--- src/rtl/ustk_pkg.sv ---
// Shared constants and types for the microstack RAM.
// Optional parity storage is enabled by defining USTK_PARITY_EN.
package ustk_pkg;

    localparam int USTK_DEPTH = 16;
    localparam int USTK_AW    = 4;
    localparam int USTK_DW    = 14;

    // Occupancy needs one extra code so that "full" (16) is distinct from 0.
    typedef logic [$clog2(USTK_DEPTH + 1)-1:0] depth_t;

    localparam depth_t DEPTH_FULL  = depth_t'(USTK_DEPTH);
    localparam depth_t DEPTH_EMPTY = depth_t'(0);

    // Odd parity bit: the stored word plus this bit always has an odd number of ones.
    function automatic logic odd_parity(input logic [USTK_DW-1:0] data);
        return ~(^data);
    endfunction

endpackage

--- src/rtl/ustk_depth_ctr.sv ---
// Occupancy counter and sticky overflow/underflow flags for the microstack.
// Push has priority over pop; the counter saturates at full and at empty.
module ustk_depth_ctr
    import ustk_pkg::*;
(
    input  logic   mclk_l,
    input  logic   init_l,
    input  logic   push,
    input  logic   pop,
    input  logic   clr,
    output depth_t depth,
    output logic   ovf,
    output logic   unf
);

    logic ovf_set;
    logic unf_set;

    // A pop that coincides with a push is ignored, so it can never underflow.
    assign ovf_set = push && (depth == DEPTH_FULL);
    assign unf_set = !push && pop && (depth == DEPTH_EMPTY);

    // Counter and sticky flags; a set event on the clearing edge wins.
    always_ff @(posedge mclk_l or negedge init_l) begin
        if (!init_l) begin
            depth <= DEPTH_EMPTY;
            ovf   <= 1'b0;
            unf   <= 1'b0;
        end else begin
            if (push) begin
                if (depth != DEPTH_FULL) begin
                    depth <= depth + depth_t'(1);
                end
            end else if (pop) begin
                if (depth != DEPTH_EMPTY) begin
                    depth <= depth - depth_t'(1);
                end
            end
            ovf <= ovf_set | (ovf & ~clr);
            unf <= unf_set | (unf & ~clr);
        end
    end

endmodule

--- src/rtl/ustk_ram.sv ---
// Microsequencer return-address stack: 16 x 14-bit register file with
// combinational read, occupancy tracking and sticky error flags.
// Optional per-entry odd parity is enabled by defining USTK_PARITY_EN;
// without it the parity state does not exist and ustk_perr_h reads 0.
module ustk_ram
    import ustk_pkg::*;
(
    input  logic               mclk_l,
    input  logic               init_l,
    input  logic [USTK_AW-1:0] ustk_addr_h,
    input  logic               push_h,
    input  logic               pop_h,
    input  logic [USTK_DW-1:0] ret_addr_h,
    input  logic               ustk_out_en_l,
    input  logic               clr_err_h,
    input  logic               par_inject_h,
    output logic [USTK_DW-1:0] ustk_h,
    output depth_t             depth_h,
    output logic               ustk_ovf_h,
    output logic               ustk_unf_h,
    output logic               ustk_perr_h
);

    logic [USTK_DW-1:0] mem [USTK_DEPTH];
    logic [USTK_DW-1:0] rd_data;

    // Entry storage; the write address wraps naturally, so a push at full
    // overwrites whatever the pointer selects.
    always_ff @(posedge mclk_l or negedge init_l) begin
        if (!init_l) begin
            for (int i = 0; i < USTK_DEPTH; i++) begin
                mem[i] <= '0;
            end
        end else if (push_h) begin
            mem[ustk_addr_h] <= ret_addr_h;
        end
    end

    // Read returns pre-write contents during a same-cycle push (write lands at the edge).
    assign rd_data = mem[ustk_addr_h];
    assign ustk_h  = (!init_l || ustk_out_en_l) ? '0 : rd_data;

    ustk_depth_ctr u_depth_ctr (
        .mclk_l (mclk_l),
        .init_l (init_l),
        .push   (push_h),
        .pop    (pop_h),
        .clr    (clr_err_h),
        .depth  (depth_h),
        .ovf    (ustk_ovf_h),
        .unf    (ustk_unf_h)
    );

`ifdef USTK_PARITY_EN
    logic [USTK_DEPTH-1:0] par_bits;
    logic                  par_mismatch;
    logic                  perr_reg;

    // Parity bits reset to 1 so that a cleared (all-zero) entry already has
    // valid odd parity and reading it never raises a false error.
    always_ff @(posedge mclk_l or negedge init_l) begin
        if (!init_l) begin
            par_bits <= '1;
        end else if (push_h) begin
            par_bits[ustk_addr_h] <= odd_parity(ret_addr_h) ^ par_inject_h;
        end
    end

    // Valid odd parity means data plus parity bit has an odd popcount.
    assign par_mismatch = !ustk_out_en_l && !(^{par_bits[ustk_addr_h], rd_data});

    // Sticky parity error; a detection on the clearing edge wins.
    always_ff @(posedge mclk_l or negedge init_l) begin
        if (!init_l) begin
            perr_reg <= 1'b0;
        end else begin
            perr_reg <= par_mismatch | (perr_reg & ~clr_err_h);
        end
    end

    assign ustk_perr_h = perr_reg;
`else
    // Error injection only has meaning when parity is stored.
    logic unused_par_inject;
    assign unused_par_inject = par_inject_h;
    assign ustk_perr_h       = 1'b0;
`endif

endmodule

--- config.mk ---
export PLATFORM = asap7
export DESIGN_NAME = ustk_ram
export DESIGN_NICKNAME = d
export VERILOG_FILES = /design/src/rtl/ustk_pkg.sv /design/src/rtl/ustk_depth_ctr.sv /design/src/rtl/ustk_ram.sv
export SDC_FILE = /design/constraint.sdc
export NUM_CORES = 1
export LEC_CHECK = 0
export ABC_AREA = 0
export BUFFER_PORTS_ARGS = -buffer_cell BUFx4_ASAP7_75t_R
export CORE_MARGIN = 0.5
export CORE_UTILIZATION = 40
export CORNER = TC
export CTS_CLUSTER_SIZE = 24
export DETAILED_ROUTE_END_ITERATION = 6
export GPL_TIMING_DRIVEN = 0
export PLACE_DENSITY = 0.63
export SKIP_LAST_GASP = 1
export SLEW_MARGIN = 20
export SYNTH_ARGS = -nofsm -noshare
export SYNTH_HDL_FRONTEND = slang
export SYNTH_SLANG_ARGS = --single-unit
--- constraint.sdc ---
# times in ps, capacitances in fF
create_clock -name mclk_l -period 291 [get_ports mclk_l]
set_input_delay 0 -clock mclk_l [delete_from_list [all_inputs] [get_ports mclk_l]]
set_output_delay 0 -clock mclk_l [all_outputs]
set_load 0.5 [all_outputs]
==> results of run 1 <==
-- metrics by stage --
step | setup TNS, ps | util | cells | setup slack (ps) | cell area [um2]
6_report | -647.3 | 0.4949 | 1859 | -49.37 | 219.5
5_1_grt | -688.6 | 0.4949 | 1859 | -53.41 | 219.5
4_1_cts | -613.3 | 0.4899 | 1839 | -50.19 | 217.3
3_5_place_dp | 0 | 0.4480 | 1651 | 5.023 | 198.7
3_3_place_gp | -2596 | 0.4458 | 1649 | -192.6 | 197.7
2_1_floorplan | 0 | - | 1451 | 33.25 | 188.9
-- repair_timing --
action                                  CTS  global route
pin swaps                                60            55
hold buffers                             99             5
setup buffers                            37            15
cloned                                    0             1
endpoints found under the hold margin   462            43
endpoints found under the setup margin   14            14
-- final timing paths --
path,startpoint,end,slack [ps]
worst max-delay path,init_l,ustk_h[8],-49
worst min-delay path,ret_addr_h[12],mem[12],7
worst max register to register,u_depth_ctr.depth[0],u_depth_ctr.depth[4],13
worst min register to register,mem[166],mem[166],70
max in group asynchronous,init_l,mem[78],197
min in group asynchronous,init_l,mem[179],14
-- cells by family (layout without fill, tap and decap cells) --
family	after synthesis	count (layout)	share of synthesized area
other	2	232	0.0004892
buffers and inverters	207	459	0.08454
xor gates and xnor gates	4	4	0.003587
and+or+nand+nor	360	360	0.1809
adders and majority gates	1	1	0.001141
DFF	231	231	0.4896
AOI/OAI and AO/OA	416	416	0.2397
-- worst max-delay path: cells and delay by family --
family                 cells  cell delay, ps
buffers and inverters      8             208
AND/OR/NAND/NOR            1              53
AO/OA/AOI/OAI              1              49
-- final cells by class --
class,count,area (um2)
Inverter,101,4.520
Fill cell,2320,224.0
Timing Repair Buffer,200,18.53
Multi-Input combinational cell,781,76.31
Clock inverter,1,0.07290
Tie cell,232,10.15
Clock buffer,51,7.173
Sequential cell,231,87.57
Tap cell,156,4.549
Buffer,106,10.63
-- synth_stat cells, drive strengths merged --
master	count	area share
OA21	132	0.075
AND4	6	0.0034
OA211	84	0.055
AND5	2	0.0013
XNOR2	4	0.0036
AND3	19	0.0093
OR2	28	0.014
OAI21	29	0.019
INV	101	0.025
AO21	156	0.076
DFFASRHQN	231	0.49
OR3	6	0.0029
TIEHI	1	0.00024
AND2	6	0.0039
FA	1	0.0011
AO32	1	0.00065
TIELO	1	0.00024
BUF	106	0.059
NAND2	189	0.093
OR4	17	0.0097
NOR2	87	0.043
AO222	14	0.014
-- registers in the layout, indices dropped and copies added (netlist names) --
| signal | count |
|---|---|
| mem | 224 |
| u_depth_ctr.depth | 5 |
| u_depth_ctr.unf | 1 |
| u_depth_ctr.ovf | 1 |
-- report_power, final --
| group | total [uW] | internal (uW) | leakage, uW | switching [uW] |
|---|---|---|---|---|
| Combinational | 940 | 544 | 0.108 | 396 |
| Clock | 785 | 449 | 0.00934 | 335 |
| Sequential | 1310 | 1150 | 0.0425 | 163 |
| Total | 3040 | 2140 | 0.159 | 894 |
-- layout by cell type (no fill, tap or decap), types with 3 or more instances in the layout --
cell	Yosys	routed
AND4x1	6	5
BUFx3	24	78
INVx1	97	97
AND2x4	3	3
OAI21x1	29	29
NOR2x1	85	85
BUFx8	0	36
BUFx2	55	168
OR3x1	6	6
NAND2x1	186	186
AO222x2	14	14
OR4x1	17	17
BUFx4	0	30
AND3x1	19	17
BUFx12f	6	6
BUFx4f	4	5
INVx2	3	3
XNOR2x2	4	4
AND2x2	3	3
BUFx6f	16	29
AO21x1	156	156
OR2x2	28	28
TIEHIx1	1	231
NAND2x2	3	3
DFFASRHQNx1	231	231
OA211x2	84	84
OA21x2	132	132
-- metal layers --
| layer | up-vias | GRT usage | wire length [um] |
|---|---|---|---|
| M4 | 94 | 0.03122 | 657 |
| M6 | 0 | 0 | 0 |
| M2 | 8029 | 0.3110 | 1843 |
| M3 | 1046 | 0.2415 | 2437 |
| M7 | - | 0 | 0 |
| M5 | 0 | 0.02129 | 113 |
| M1 | 4782 | - | - |
==> flow_summary.toml, run 1 <==
[status]
status = "finished, violations left"
violations = "setup timing"

[global_route]
grt_pass1_vias = 11950
grtUsageTotal = 0.1228
grt_first_pass_wirelength_mm = 7.278
grt_max_degree = 92
overflow = 0

[sta]
hold_ws_ps = 7.435
relSlewSlack = 0.4252
fin_crit_ps = 340.4
hold_viol = 0
fin_crit_sh = 1.170
fin_skew_ps = 3.469
rsz0062_at_grt = "yes"
finalWorstSetupSlack_ps = -49.37
finalSetupViolations = 14
worstMarginPinSlew_ps = 183.9
maxSlewViolCount = 0
fmax_mhz = 2938

[hold_path]
hold_path.class = "input pin to flip-flop"
holdPathStages = 6

[clocking]
cts_tree = "done"
clkLatencyLatePin_ps = 104
clock-root-buffer = "BUFx4"
cts_made_buffers = 29
cts.sinks = 231
clk_path_buf_depth = 3
htreeDepth = 1
clkTransAtPathRegs_ps = 16

[final_layout]
syn_to_final_growth_pct = 22.74
num_antenna_cells = 0
drive_gt1_frac = 0.3746
nets = 1708

[routing]
drc = 0
num_vias = 13950
first_iter_violations = 337
drt_wl_total_mm = 5.051
ant_nets = 0
drt-pass1-iter-count = 4
drt-wirelength-per-cell_um = 2.717
vias_per_cell = 7.505

[setup_path]
critPathMaxStageDelay_ps = 53
critPathSlowestCell = "AND3x4"
crit_path_cell_trace = "BUFx10 -> BUFx8 -> BUFx8 -> BUFx2 -> BUFx2 -> BUFx24 -> AND3x4 -> BUFx3 -> AO222x2 -> BUFx6f"
startpoint_type = "input pin"
cp_max_fo = 46
reg2reg_depth = 7
critPathRequiredTime_ps = 291
cp.arrival_ps = 340
worstSetupPathType = "input pin to primary output"
endpoint_kind = "primary output"

[placed_design]
gp_congestion = 0.5822
port_buffers = 42
dpl.hpwl_mm = 3.343

[die]
die_w_um = 22.14
row_count = 78
ios = 47
fp.dieH_um = 22.14
start_util = 0.4032
dieArea_um2 = 490.4
core_area_um2 = 443.5

[synth]
syn_avg_cell_area_um2 = 0.1465
syn_inst = 1221
synth-seq-cells = 231
seq_area_frac_synth = 0.4896
ys_warn_count = 1
netlist_area_um2 = 178.8
synth_cell_types = 32

[power]
peakVddDrop_v = 0.004372
power_leakage_uw = 0.1594
power_density_nw_per_um2 = 13830
total_power_uw = 3035

[flow_run]
drv_cap = 0
Power figures use the tool's default switching activity.
==> inputs of run 2 (changes only) <==
- CORE_MARGIN: 0.5 -> 1
- PLACE_DENSITY: 0.63 -> 0.54
- SKIP_CTS_REPAIR_TIMING: default -> 1
==> run 2 against run 1 <==
The flow still finishes with violations (setup timing); first-iteration DRC count is 13% lower; critical path depth is 5 lower; count of clock-buffer cells in the layout is 4 lower; sequential power hardly changed; die area is 9.2% higher; maximum frequency is 2.3% higher; wire length is 0.89% higher; worst setup slack better by 7.8 ps; clock skew is 0.41 ps lower; global-route usage is 1.4 points lower; non-clock buffer count is 2 lower; combinational power is 2% lower.
==> flow_summary.toml, run 2 (same netlist as run 1, synthesis figures left out) <==
[status]
status = "finished, violations left"
violations = "setup timing"

[routing]
ant_nets = 0
drc = 0
wl_m2_mm = 2.068
num_vias = 13770
drt-wirelength-per-cell_um = 2.752
first_iter_violations = 292
drt_wl_total_mm = 5.096
vias_per_cell = 7.436
wl_m4_um = 523
wl_m3_mm = 2.406
drt-pass1-iter-count = 4

[final_layout]
largest-register = "mem"
final_cell_mix = "DFFASRHQNx1 (231), TIEHIx1 (231), NAND2x1 (186)"
largest_register_ffs = 224
drive_gt1_frac = 0.3703
num_antenna_cells = 0
syn_to_final_growth_pct = 22.23
fin_util = 0.4916
finalNonFillerCells = 1852
nets = 1707
reg_top3 = "mem: 224 flops, u_depth_ctr.depth: 5 flops"

[sta]
fin_skew_ps = 3.054
finalSetupViolations = 14
finalWorstSetupSlack_ps = -41.61
fin_crit_sh = 1.143
fin_crit_ps = 332.6
worstMarginPinSlew_ps = 176.8
hold_viol = 0
rsz0062_at_grt = "yes"
fmax_mhz = 3007
maxSlewViolCount = 0
relSlewSlack = 0.4474

[hold_path]
hold_path.class = "input pin to flip-flop"

[die]
dieArea_um2 = 535.6
ios = 47
core_area_um2 = 444.7
fp.dieH_um = 23.14
row_count = 78
die_w_um = 23.14
start_util = 0.4022

[clocking]
clkTransAtPathRegs_ps = 16
clkLatencyLatePin_ps = 104
clk_path_buf_depth = 3
cts_tree = "done"
cts_made_buffers = 30
cts.sinks = 231
clock-root-buffer = "BUFx4"
htreeDepth = 1

[global_route]
grt_max_degree = 98
grt_first_pass_wirelength_mm = 7.047
overflow = 0
grt_pass1_vias = 11120
grtUsageTotal = 0.1088

[power]
peakVddDrop_v = 0.006029
power_leakage_uw = 0.1581
power_density_nw_per_um2 = 13830
total_power_uw = 3023

[setup_path]
worstSetupPathType = "flip-flop to primary output"
critPathMaxStageDelay_ps = 62
critPathSlowestCell = "DFFASRHQNx1"
cp_max_fo = 2
cp.arrival_ps = 333
crit_path_cell_trace = "NAND2x1 -> OA211x2 -> OR4x1 -> AO222x2 -> BUFx6f"
critPathRequiredTime_ps = 291
critPathBufInv = 1
endpoint_kind = "primary output"
startpoint_type = "flip-flop"
critical_path.top_delay_family = "compound AO/OA/AOI/OAI gates"

[flow_run]
drv_cap = 0

[placed_design]
dpl.hpwl_mm = 3.450
port_buffers = 42
gp_congestion = 0.6110
dp.cells = 1651
==> run 2: metal layers <==
layer | GRT usage | vias up | part of all wire
M1 | - | 4774 | -
M2 | 0.2799 | 8056 | 0.41
M3 | 0.2107 | 864 | 0.47
M4 | 0.02785 | 77 | 0.10
M5 | 0.01588 | 0 | 0.019
M6 | 0 | 0 | 0
M7 | 0 | - | 0
==> run 2: path summary, 6_finish.rpt <==
kind / from / to / slack [ps] / cells past startpoint
worst max-delay path: mem[102] / ustk_h[4] / -42 / 5
worst min-delay path: ret_addr_h[7] / mem[63] / 8 / 6
worst max register to register: u_depth_ctr.depth[0] / u_depth_ctr.depth[4] / 14 / 7
worst min register to register: mem[43] / mem[43] / 70 / 2
max in group asynchronous: init_l / u_depth_ctr.ovf / 153 / 8
min in group asynchronous: init_l / mem[78] / 9 / 7
==> run 2: per-stage QoR <==
| stage | setup slack (ps) | setup TNS [ps] | area [um2] | hold WS, ps |
|---|---|---|---|---|
| 6_report | -41.61 | -525.3 | 218.6 | 7.725 |
| 5_1_grt | -54.54 | -701.8 | 218.6 | 1.098 |
| 4_1_cts | -56.70 | -744.7 | 205.8 | -104.5 |
| 3_5_place_dp | 16.69 | 0 | 198.7 | 9.801 |
| 3_3_place_gp | -189.1 | -2569 | 197.7 | 36.21 |
| 2_1_floorplan | 33.25 | 0 | 188.9 | -21.16 |
==> run 2: cell type report <==
class / instances / area [um2]
fill: 2411 / 226.1
sequential: 231 / 87.57
multi-input combinational: 781 / 76.06
timing repair buffer: 198 / 18.08
buffer: 106 / 10.60
tie: 232 / 10.15
clock buffer: 47 / 7.071
tap: 156 / 4.549
inverter: 101 / 4.520
==> run 2: worst reg2reg max path, delay by kind of cell (launching register included) <==
kind                       cells  stage delay (ps)
DFF                            1               77
and+or+nand+nor                2               62
adders and majority gates      1               43
buffers and inverters          2               43
AOI/OAI and AO/OA              2               34
==> run 2: power breakdown <==
group	internal (uW)	total (uW)	leakage, uW	switching, uW
sequential	1150	1310	0.0425	162
combinational	536	923	0.106	387
clock	452	790	0.00936	338
total	2140	3020	0.158	887
